==> config.mk <==
export PLATFORM = ihp-sg13g2
export DESIGN_NAME = cache_set_requester
export DESIGN_NICKNAME = d
export VERILOG_FILES = /design/src/rtl/cache_set_requester.sv
export SDC_FILE = /design/constraint.sdc
export NUM_CORES = 1
export LEC_CHECK = 0
export ABC_CLOCK_PERIOD_IN_PS = 7300
export BUFFER_PORTS_ARGS = -buffer_cell sg13g2_buf_2
export CAP_MARGIN = 20
export CORE_AREA = 22 22 343 250
export DETAILED_ROUTE_END_ITERATION = 8
export DIE_AREA = 0 0 365 272
export PLACE_DENSITY = 0.83
export SKIP_CTS_REPAIR_TIMING = 1
export SLEW_MARGIN = 10
export SYNTH_ARGS = -nofsm -noshare
export SYNTH_HDL_FRONTEND = slang
export SYNTH_SLANG_ARGS = --single-unit
==> constraint.sdc <==
create_clock -name clk -period 7.3 [get_ports clk]
set_clock_uncertainty 0.05 [all_clocks]
set_input_delay 0.73 -clock clk [delete_from_list [all_inputs] [get_ports clk]]
set_output_delay 0.73 -clock clk [all_outputs]
set_load 0.005 [all_outputs]
==> src/rtl/cache_set_requester.sv <==
`default_nettype none
// +----------------------------------------------------------------------------+
// | Module      : cache_set_requester                                          |
// | Description : CPU-side controller for one Set array: issues Set ops,       |
// |               fills read misses from memory, answers the CPU.              |
// |               Optional macro CACHE_REQ_STATS_EN adds hit/miss/err counters.|
// | Revision    : 1.0                                                          |
// +----------------------------------------------------------------------------+
module cache_set_requester #(
  parameter int TIMEOUT_CYC = 16,
  parameter int ADDR_W      = 36
) (
  input  logic              clk,
  input  logic              rst,
  input  logic              req_valid,
  output logic              req_ready,
  input  logic              req_we,
  input  logic [ADDR_W-1:0] req_addr,
  input  logic [1:0]        req_size,
  input  logic [63:0]       req_wdata,
  output logic              resp_valid,
  input  logic              resp_ready,
  output logic [63:0]       resp_rdata,
  output logic              resp_err,
  output logic [1:0]        set_enable,
  output logic [1:0]        set_write_enable,
  output logic [1:0]        set_force_write,
  output logic [5:0]        set_idx,
  output logic [ADDR_W-13:0] set_tag,
  output logic [5:0]        set_block_offset,
  output logic [1:0]        set_data_size,
  output logic [63:0]       set_write_data,
  output logic [31:0]       set_n_ops,
  input  logic [127:0]      set_out_data,
  input  logic [1:0]        set_data_ready,
  input  logic [1:0]        set_read_miss,
  input  logic [1:0]        set_write_miss,
  input  logic [1:0]        set_op_done,
  output logic              mem_req,
  output logic [ADDR_W-1:0] mem_addr,
  input  logic              mem_ack,
  input  logic [63:0]       mem_rdata
`ifdef CACHE_REQ_STATS_EN
  ,
  output logic [31:0]       stat_hits,
  output logic [31:0]       stat_misses,
  output logic [31:0]       stat_errs
`endif
);

  localparam int c_TMO_W = $clog2(TIMEOUT_CYC) + 1;

  typedef enum logic [2:0] {
    S_IDLE  = 3'd0,
    S_CHECK = 3'd1,
    S_ISSUE = 3'd2,
    S_WAIT  = 3'd3,
    S_FETCH = 3'd4,
    S_FILL  = 3'd5,
    S_RESP  = 3'd6
  } state_t;

  state_t              r_state;
  state_t              w_next;

  logic                r_we;
  logic [ADDR_W-1:0]   r_addr;
  logic [1:0]          r_size;
  logic [63:0]         r_wdata;
  logic                r_retry;
  logic                r_fill_op;
  logic [c_TMO_W-1:0]  r_tmo;
  logic [63:0]         r_mem_word;
  logic [31:0]         r_n_ops;

  logic [1:0]          r_set_we;
  logic [1:0]          r_set_force;
  logic [1:0]          r_set_size;
  logic [5:0]          r_set_idx;
  logic [5:0]          r_set_off;
  logic [ADDR_W-13:0]  r_set_tag;
  logic [63:0]         r_set_wdata;

  logic [63:0]         r_resp_rdata;
  logic                r_resp_err;

  logic                w_resp_load;
  logic                w_resp_err;
  logic [63:0]         w_resp_data;
  logic                w_miss_enter;
  logic                w_misaligned;
  logic                w_issue_load;
  logic                w_timeout;
  logic [63:0]         w_fill_word;
  logic                w_unused;

  function automatic logic [63:0] f_size_mask(input logic [63:0] d, input logic [1:0] sz);
    case (sz)
      2'd0:    f_size_mask = {56'd0, d[7:0]};
      2'd1:    f_size_mask = {48'd0, d[15:0]};
      2'd2:    f_size_mask = {32'd0, d[31:0]};
      default: f_size_mask = d;
    endcase
  endfunction

  function automatic logic [5:0] f_align_mask(input logic [1:0] sz);
    case (sz)
      2'd0:    f_align_mask = 6'd0;
      2'd1:    f_align_mask = 6'd1;
      2'd2:    f_align_mask = 6'd3;
      default: f_align_mask = 6'd7;
    endcase
  endfunction

  assign w_misaligned = |(r_addr[5:0] & f_align_mask(r_size));
  assign w_timeout    = (r_tmo == c_TMO_W'(TIMEOUT_CYC - 1));
  // Filled word is 8-byte aligned; shift the requested bytes down to bit 0.
  assign w_fill_word  = r_mem_word >> {r_addr[2:0], 3'b000};
  assign w_issue_load = (w_next == S_ISSUE) && (r_state != S_ISSUE);
  assign w_unused     = ^set_out_data[127:64];

  always_comb begin
    w_next       = r_state;
    w_resp_load  = 1'b0;
    w_resp_err   = 1'b0;
    w_resp_data  = 64'd0;
    w_miss_enter = 1'b0;
    case (r_state)
      S_IDLE: begin
        if (req_valid) w_next = S_CHECK;
      end
      S_CHECK: begin
        if (w_misaligned) begin
          w_next      = S_RESP;
          w_resp_load = 1'b1;
          w_resp_err  = 1'b1;
        end else begin
          w_next = S_ISSUE;
        end
      end
      S_ISSUE: w_next = S_WAIT;
      S_FILL:  w_next = S_WAIT;
      S_WAIT: begin
        if (|set_op_done) begin
          if (r_fill_op) begin
            w_next = S_ISSUE;
          end else if (|set_write_miss) begin
            w_next      = S_RESP;
            w_resp_load = 1'b1;
            w_resp_err  = 1'b1;
          end else if (r_we) begin
            w_next      = S_RESP;
            w_resp_load = 1'b1;
          end else if (|set_read_miss) begin
            if (r_retry) begin
              w_next      = S_RESP;
              w_resp_load = 1'b1;
              w_resp_err  = 1'b1;
            end else begin
              w_next       = S_FETCH;
              w_miss_enter = 1'b1;
            end
          end else if (|set_data_ready) begin
            w_next      = S_RESP;
            w_resp_load = 1'b1;
            w_resp_data = r_retry ? f_size_mask(w_fill_word, r_size)
                                  : f_size_mask(set_out_data[63:0], r_size);
          end else begin
            // Load completed with neither data nor a miss: nothing usable.
            w_next      = S_RESP;
            w_resp_load = 1'b1;
            w_resp_err  = 1'b1;
          end
        end else if (w_timeout) begin
          w_next      = S_RESP;
          w_resp_load = 1'b1;
          w_resp_err  = 1'b1;
        end
      end
      S_FETCH: begin
        if (mem_ack) w_next = S_FILL;
      end
      S_RESP: begin
        if (resp_ready) w_next = S_IDLE;
      end
      default: w_next = S_IDLE;
    endcase
  end

  always_ff @(posedge clk or posedge rst) begin
    if (rst) begin
      r_state      <= S_IDLE;
      r_we         <= 1'b0;
      r_addr       <= '0;
      r_size       <= 2'd0;
      r_wdata      <= 64'd0;
      r_retry      <= 1'b0;
      r_fill_op    <= 1'b0;
      r_tmo        <= '0;
      r_mem_word   <= 64'd0;
      r_n_ops      <= 32'd0;
      r_set_we     <= 2'b00;
      r_set_force  <= 2'b00;
      r_set_size   <= 2'd0;
      r_set_idx    <= 6'd0;
      r_set_off    <= 6'd0;
      r_set_tag    <= '0;
      r_set_wdata  <= 64'd0;
      r_resp_rdata <= 64'd0;
      r_resp_err   <= 1'b0;
    end else begin
      r_state <= w_next;
      r_tmo   <= (r_state == S_WAIT) ? r_tmo + 1'b1 : '0;

      if (r_state == S_IDLE && req_valid) begin
        r_we      <= req_we;
        r_addr    <= req_addr;
        r_size    <= req_size;
        r_wdata   <= req_wdata;
        r_retry   <= 1'b0;
        r_fill_op <= 1'b0;
      end

      // Original request fields, for the first attempt and the post-fill retry.
      if (w_issue_load) begin
        r_set_we    <= r_we ? 2'b01 : 2'b00;
        r_set_force <= 2'b00;
        r_set_size  <= r_size;
        r_set_idx   <= r_addr[11:6];
        r_set_off   <= r_addr[5:0];
        r_set_tag   <= r_addr[ADDR_W-1:12];
        r_set_wdata <= r_wdata;
        r_fill_op   <= 1'b0;
        if (r_state == S_WAIT) r_retry <= 1'b1;
      end

      if (r_state == S_FETCH && mem_ack) begin
        r_mem_word  <= mem_rdata;
        r_set_we    <= 2'b01;
        r_set_force <= 2'b01;
        r_set_size  <= 2'd3;
        r_set_off   <= {r_addr[5:3], 3'b000};
        r_set_wdata <= mem_rdata;
        r_fill_op   <= 1'b1;
      end

      if (r_state == S_ISSUE || r_state == S_FILL) r_n_ops <= r_n_ops + 32'd1;

      if (w_resp_load) begin
        r_resp_rdata <= w_resp_data;
        r_resp_err   <= w_resp_err;
      end
    end
  end

  assign req_ready        = (r_state == S_IDLE);
  assign resp_valid       = (r_state == S_RESP);
  assign resp_rdata       = r_resp_rdata;
  assign resp_err         = r_resp_err;
  assign set_enable       = (r_state == S_ISSUE || r_state == S_FILL) ? 2'b01 : 2'b00;
  assign set_write_enable = r_set_we;
  assign set_force_write  = r_set_force;
  assign set_idx          = r_set_idx;
  assign set_tag          = r_set_tag;
  assign set_block_offset = r_set_off;
  assign set_data_size    = r_set_size;
  assign set_write_data   = r_set_wdata;
  assign set_n_ops        = r_n_ops;
  assign mem_req          = (r_state == S_FETCH);
  assign mem_addr         = mem_req ? {r_addr[ADDR_W-1:3], 3'b000} : '0;

`ifdef CACHE_REQ_STATS_EN
  logic [31:0] r_hits;
  logic [31:0] r_misses;
  logic [31:0] r_errs;

  always_ff @(posedge clk or posedge rst) begin
    if (rst) begin
      r_hits   <= 32'd0;
      r_misses <= 32'd0;
      r_errs   <= 32'd0;
    end else begin
      if (w_resp_load && w_resp_err && (r_errs != 32'hFFFF_FFFF))
        r_errs <= r_errs + 32'd1;
      if (w_resp_load && !w_resp_err && !r_retry && (r_hits != 32'hFFFF_FFFF))
        r_hits <= r_hits + 32'd1;
      if (w_miss_enter && (r_misses != 32'hFFFF_FFFF))
        r_misses <= r_misses + 32'd1;
    end
  end

  assign stat_hits   = r_hits;
  assign stat_misses = r_misses;
  assign stat_errs   = r_errs;
`endif

endmodule
`default_nettype wire

==> results of run 1 <==
[cell families after synthesis]
kind of cell	count (synthesis)
xor+xnor	35
buf+inv	219
flops	378
mux	201
compound gates	257
simple gates	574
other cells	1
[flip-flops by register name (all words and copies together), names as in the netlist]
register	count
r_we	1
set_data_size	2
set_write_enable	1
set_idx	6
set_write_data	64
r_addr	36
r_state	3
r_retry	1
r_mem_word	64
set_tag	24
r_wdata	64
set_block_offset	6
r_fill_op	1
r_tmo	5
resp_rdata	64
resp_err	1
set_force_write	1
r_size	2
set_n_ops	32
[cells in the final DEF (no fill, tap or decap), types with 2 or more instances in the layout]
cell / n
a21o_1: 5
a21oi_1: 50
a22oi_1: 57
and2_1: 38
and3_1: 3
and4_1: 3
buf_1: 213
buf_16: 58
buf_2: 481
dfrbpq_1: 378
inv_1: 84
mux2_1: 199
mux4_1: 2
nand2_1: 185
nand2b_1: 17
nand3_1: 237
nand4_1: 7
nor2_1: 32
nor2b_1: 10
nor3_1: 10
nor3_2: 2
o21ai_1: 144
or2_1: 20
or3_1: 2
or4_1: 3
tielo: 6
xnor2_1: 27
xor2_1: 8
[layout make-up]
class                   instances  area (sq um)  share of cell area [%]
repair buffers                694          5910                   15.10
flip-flops and latches        378         18520                   47.31
inverters                      85         464.5                   1.187
tie cells                       6         43.55                  0.1113
multi-input cells            1067         11570                   29.57
clock buffers                  58          2631                   6.722
[power by group through the flow]
stage / Combinational, uW / Clock [uW] / Sequential (uW)
after global placement: 2390 / 0 / 4300
final: 2520 / 1770 / 4320
after global routing: 2720 / 1840 / 4380
after CTS: 2490 / 1770 / 4320
after floorplan: 1810 / 0 / 4200
after detailed placement: 2470 / 0 / 4340
[routing by layer]
layer	track usage, %	part of all wire (%)
Metal2	28.68	54
Metal3	16.65	41
Metal4	0.5589	4.7
Metal5	0	0.099
[final timing paths]
kind | start | endpoint | slack, ns | depth (start not counted)
worst max-delay path | mem_ack | r_mem_word[11]$_DFFE_PP0P_ | 4.67 | 11
worst min-delay path | set_n_ops[31]$_DFFE_PP0P_ | set_n_ops[31]$_DFFE_PP0P_ | 0.23 | 1
worst max register to register | r_state[0]$_DFF_PP0_ | r_mem_word[11]$_DFFE_PP0P_ | 4.67 | 12
worst min register to register | set_n_ops[31]$_DFFE_PP0P_ | set_n_ops[31]$_DFFE_PP0P_ | 0.23 | 1
max in group asynchronous | rst | set_write_data[18]$_DFFE_PP0P_ | 4.97 | 8
min in group asynchronous | rst | resp_rdata[19]$_DFFE_PP0P_ | 0.65 | 2
[cells in the mapped netlist (3+ instances only)]
| cell type | number | area [sq um] |
|---|---|---|
| dfrbpq_1 | 378 | 18520 |
| nand3_1 | 237 | 2150 |
| mux2_1 | 199 | 3611 |
| nand2_1 | 185 | 1343 |
| o21ai_1 | 144 | 1306 |
| buf_1 | 87 | 631.4 |
| inv_1 | 85 | 462.7 |
| a22oi_1 | 57 | 618.4 |
| a21oi_1 | 50 | 453.6 |
| and2_1 | 38 | 344.7 |
| nor2_1 | 32 | 232.2 |
| xnor2_1 | 27 | 391.9 |
| or2_1 | 20 | 181.4 |
| buf_2 | 18 | 163.3 |
| buf_8 | 18 | 424.6 |
| nand2b_1 | 17 | 154.2 |
| nor2b_1 | 10 | 90.72 |
| nor3_1 | 10 | 90.72 |
| xor2_1 | 8 | 116.1 |
| buf_4 | 7 | 101.6 |
| nand4_1 | 7 | 76.20 |
| a21o_1 | 5 | 63.50 |
| buf_16 | 4 | 181.4 |
| and3_1 | 3 | 38.10 |
| and4_1 | 3 | 43.55 |
| or4_1 | 3 | 43.55 |
[per-stage QoR]
step | hold slack [ns] | setup slack, ns
after global routing | 0.2469 | 4.445
after detailed placement | 0.2254 | 4.437
after global placement | 0.2218 | 4.481
after CTS | 0.2325 | 4.687
final | 0.2317 | 4.668
after floorplan | 0.2179 | 3.106
[worst max-delay path, stage by stage]
cell	delay [ns]
buf_2	0.07
and2_1	0.26
buf_1	0.22
buf_1	0.21
buf_1	0.20
buf_1	0.21
buf_1	0.19
buf_1	0.20
buf_1	0.21
nand2_1	0.16
o21ai_1	0.06
==> flow_summary.yaml, run 1 <==
drt:
  wire_per_inst_microns: 38.31
  drt_iter0_drc: 1151
  num_vias: 14990
  vias_per_cell: 6.552
  wl_mm: 87.65
  drc: 0
  wl_metal2_mm: 47.63
  first_pass_iters: 5
  route.antenna.remaining_nets: 0
  dr_wl_metal4_mm: 4.096
  wl_metal3_mm: 35.83
timing:
  maxSlewHeadroom_pct: 82.84
  finalHoldViolations: 0
  worst_slew_pin_slew_ns: 0.4303
  max_freq_mhz: 379.9
  fin_crit_sh_pct: 36.06
  fin_crit_ns: 2.632
  drv_slew: 0
  drv_fanout: 0
  totalNegativeSetupSlack_ns: 0
  rsz0062_at_grt: "false"
  setup_viol: 0
power_and_ir_drop:
  clkPwrFrac_pct: 20.5
  internal_power_uw: 6252
  p_seq_share_pct: 50.2
  p_sw_share_pct: 27.29
  power.density_nw_per_um2: 219.8
  leakagePower_uw: 2.385
  combPwrFrac_pct: 29.3
  ir_drop_mv: 4.345
  total_power_uw: 8602
  p_sw_uw: 2348
clock_network:
  root_buffer: "buf_16"
  clk_latency_ns: 0.28
  cts_tree: "done"
  cts_buffers: 57
  clk_pin_slew_ns: 0.02
  cts_num_sinks: 378
  cts_max_path_buffers: 3
  htree_num_levels: 3
floorplanning:
  dieArea_sq_um: 99280
  io_pins: 552
  num_rows: 60
  taps: 0
  coreArea_sq_um: 72720
  die_h_microns: 272
  start_util_pct: 44.09
  die_width_microns: 365
synth:
  seq_area_frac_synth_pct: 57.76
  syn_area_sq_um: 32060
  yosysUniqueCellTypes: 36
  synthMuxAreaShare_pct: 11.50
  synth_compound_area_share_pct: 7.661
  synth_seq_cells: 378
  synth-simple-area-share_pct: 15.35
  synth_comb_area_leader: "simple AND/OR/NAND/NOR gates"
  syn_inst: 1665
  synthXorXnorAreaFrac_pct: 1.585
  ys_warn_count: 1
  syn-mean-instance-area_sq_um: 19.26
  ys.flop_type: "dfrbpq_1"
global_routing:
  grt_pass1_wl_mm: 124.0
  first_global_vias: 15090
  antenna_found_initial: 0
  grt_max_degree: 9
  grtUsageTotal_pct: 11.13
  gr-total-overflow: 0
layout:
  fin_cells: 2288
  drive_above_1_share_pct: 23.86
  antenna_cells: 0
  final_util_pct: 53.82
  design_area_sq_um: 39140
  fin_nets: 2597
  num-fill-cells: 3876
  area_growth_syn_to_layout_pct: 22.07
setup_path:
  crit_fanout: 8
  cp.arrival_ns: 2.73
  crit_required_ns: 7.40
  criticalPathCategory: "in2reg"
  endpoint_kind: "flip-flop"
  cp-start-kind: "input pin"
min_path:
  hold_path_class: "reg2reg"
placed_design:
  dp_hpwl_mm: 73.06
  gp_congestion: 0.5724
  dpl.cell_count: 2230
  placed_area_sq_um: 36510
  io_buffers: 481
job:
  drv_cap: 0
outcome:
  outcome: "finished, final reports clean"
Power figures use the tool's default switching activity.
==> run 2: changes to the inputs <==
ABC_AREA = 1   (was default)
ABC_CLOCK_PERIOD_IN_PS = 2400   (was 7300)
clock period = 2.4 ns   (was 7.3 ns; I/O delays follow)
==> run 2 against run 1 <==
Highest routed layer unchanged. Critical path type is now reg2reg. Power grew to 3.0 times the previous value. Critical path depth stayed put. Combinational power grew to 3.0 times the previous value.
==> flow_summary.yaml, run 2 <==
outcome:
  outcome: "finished, final reports clean"
timing:
  drv_slew: 0
  totalNegativeSetupSlack_ns: 0
  maxSlewHeadroom_pct: 87.70
  fin_crit_ns: 2.120
  hold_ws_ns: 0.09301
  rsz0062_at_grt: "false"
  worst_slew_pin_slew_ns: 0.3085
  drv_fanout: 0
  fin_crit_sh_pct: 88.34
  finalHoldViolations: 0
  max_freq_mhz: 471.7
  setup_viol: 0
setup_path:
  crit_required_ns: 2.51
  cp_slowest_cell: "inv_1"
  cp-start-kind: "flip-flop"
  criticalPathCategory: "reg2reg"
  crit_fanout: 8
  path_cells: "nor2_1 -> nand2_1 -> inv_1 -> nand2_1 -> buf_1 -> inv_1 -> buf_2 -> buf_1 -> buf_1 -> o21ai_1 -> mux2_1"
  critPathTopFamily: "buffers and inverters"
  endpoint_kind: "flip-flop"
  cpPeakStageDelay_ns: 0.25
  critical_path.most_common_cell: "buf_1"
  cp.arrival_ns: 2.23
  critical_path_buf_inv_count: 6
drt:
  drt_iter0_drc: 1099
  first_pass_iters: 5
  num_vias: 16250
  dr_wl_metal4_mm: 4.677
  route.antenna.remaining_nets: 0
  wire_per_inst_microns: 33.30
  wl_mm: 88.30
  wl_metal3_mm: 36.78
  drc: 0
  wl_metal2_mm: 46.68
  vias_per_cell: 6.127
floorplanning:
  start_util_pct: 44.13
  coreArea_sq_um: 72720
  die_width_microns: 365
  die_h_microns: 272
  taps: 0
  num_rows: 60
  io_pins: 552
  dieArea_sq_um: 99280
synth:
  synth_common_cells: "378 x dfrbpq_1, 337 x nand2_1, 308 x o21ai_1"
  syn_area_sq_um: 32090
  syn_inst: 1988
  synth_seq_cells: 378
  synth.most_common_cell: "dfrbpq_1"
  synth_area_leaders: "dfrbpq_1 58%, o21ai_1 8.7%, nand2_1 7.6%"
  synth_top_cell_by_area: "dfrbpq_1"
  ys.flop_type: "dfrbpq_1"
  seq_area_frac_synth_pct: 57.71
  synth_top_area_share_pct: 57.71
  yosysUniqueCellTypes: 28
  ys_warn_count: 1
  syn-mean-instance-area_sq_um: 16.14
clock_network:
  cts_tree: "done"
  cts_num_sinks: 378
  cts_buffers: 57
  htree_num_levels: 3
  clk_pin_slew_ns: 0.03
  cts_max_path_buffers: 3
  clk_latency_ns: 0.28
  root_buffer: "buf_16"
power_and_ir_drop:
  clkPwrFrac_pct: 21.1
  internal_power_uw: 18310
  combPwrFrac_pct: 29.2
  power.density_nw_per_um2: 637.7
  ir_drop_mv: 12.39
  p_sw_uw: 7180
  p_sw_share_pct: 28.17
  p_seq_share_pct: 49.7
  leakagePower_uw: 2.331
layout:
  antenna_cells: 0
  design_area_sq_um: 39970
  layout_common_cells: "488 x buf_2, 378 x dfrbpq_1, 337 x nand2_1, 308 x o21ai_1, 241 x buf_1"
  drive_above_1_share_pct: 21.12
  num-fill-cells: 3879
  area_growth_syn_to_layout_pct: 24.56
  layout.cells.most_common: "buf_2"
  fin_nets: 2961
global_routing:
  gr-total-overflow: 0
  first_global_vias: 16200
  antenna_found_initial: 0
  grt_max_degree: 9
  grtUsageTotal_pct: 11.18
  grt_pass1_wl_mm: 125.9
min_path:
  hold_path_class: "in2reg"
placed_design:
  placed_area_sq_um: 37340
  gp_congestion: 0.5815
  dp_hpwl_mm: 73.68
  io_buffers: 481
job:
  drv_cap: 0
run 2: cell count changes after synthesis, sizes merged, moves of 20 or more:
cell   before  now
mux2      199   67
nor2       32  177
nand2     186  338
a22oi      57   25
a21oi      50  154
or2        20    0
o21ai     144  308
inv        85  228
nand3     237   32
run 2: per-stage QoR:
step,util (%),instances,power (uW),setup slack (ns)
floorplan,-,1993,17000,0.2669
global placement,51.34,2594,19720,0.3350
detailed placement,51.34,2594,20070,0.2586
CTS,54.96,2652,25470,0.2308
global route,54.97,2652,26670,0.03167
finish,54.97,2652,25490,0.2798
run 2: final timing paths:
path / slack (ns) / start / depth (start not counted) / end
max in group asynchronous: 1.24 / rst / 6 / set_n_ops[27]$_DFFE_PP0P_
min: 0.09 / req_addr[0] / 3 / r_addr[0]$_DFFE_PP0P_
max reg2reg: 0.28 / r_state[0]$_DFF_PP0_ / 11 / set_write_data[7]$_DFFE_PP0P_
min reg2reg: 0.23 / r_tmo[0]$_DFF_PP0_ / 1 / r_tmo[0]$_DFF_PP0_
max: 0.28 / r_state[0]$_DFF_PP0_ / 11 / set_write_data[7]$_DFFE_PP0P_
min in group asynchronous: 0.34 / rst / 3 / resp_rdata[7]$_DFFE_PP0P_
run 2: metal layers:
metal	track usage (%)	vias up	share of wire, %
Metal1	-	8045	-
Metal2	28.51	7595	53
Metal3	16.91	599	42
Metal4	0.6369	10	5.3
Metal5	0	-	0.19
run 2: power by group through the flow:
stage / registers, uW / clock network (uW) / logic, uW
after global routing: 12800 / 5610 / 8240
after global placement: 12700 / 0 / 7070
after floorplan: 12500 / 0 / 4510
after detailed placement: 12700 / 0 / 7350
final: 12700 / 5370 / 7440
after CTS: 12700 / 5390 / 7410
run 2: worst min-delay path: cells and delay by family:
family,cells,cell delay (ns)
buf+inv,1,0.05
simple gates,1,0.03
compound gates,1,0.03
run 2: cells by family after synthesis:
group / count (synthesis) / synth area share, %
mux: 67 / 3.788
xor+xnor: 21 / 0.9499
compound gates: 493 / 14.15
flops: 378 / 57.71
other cells: 1 / 0.02262
buf+inv: 360 / 7.124
simple gates: 668 / 16.26
run 2: layout make-up:
cell class | count | area [sq um] | area share, %
flip-flops and latches | 378 | 18520 | 46.33
clock buffers | 58 | 2631 | 6.582
inverters | 228 | 1248 | 3.123
tie cells | 6 | 43.55 | 0.1089
multi-input cells | 1249 | 11280 | 28.22
repair buffers | 733 | 6252 | 15.64
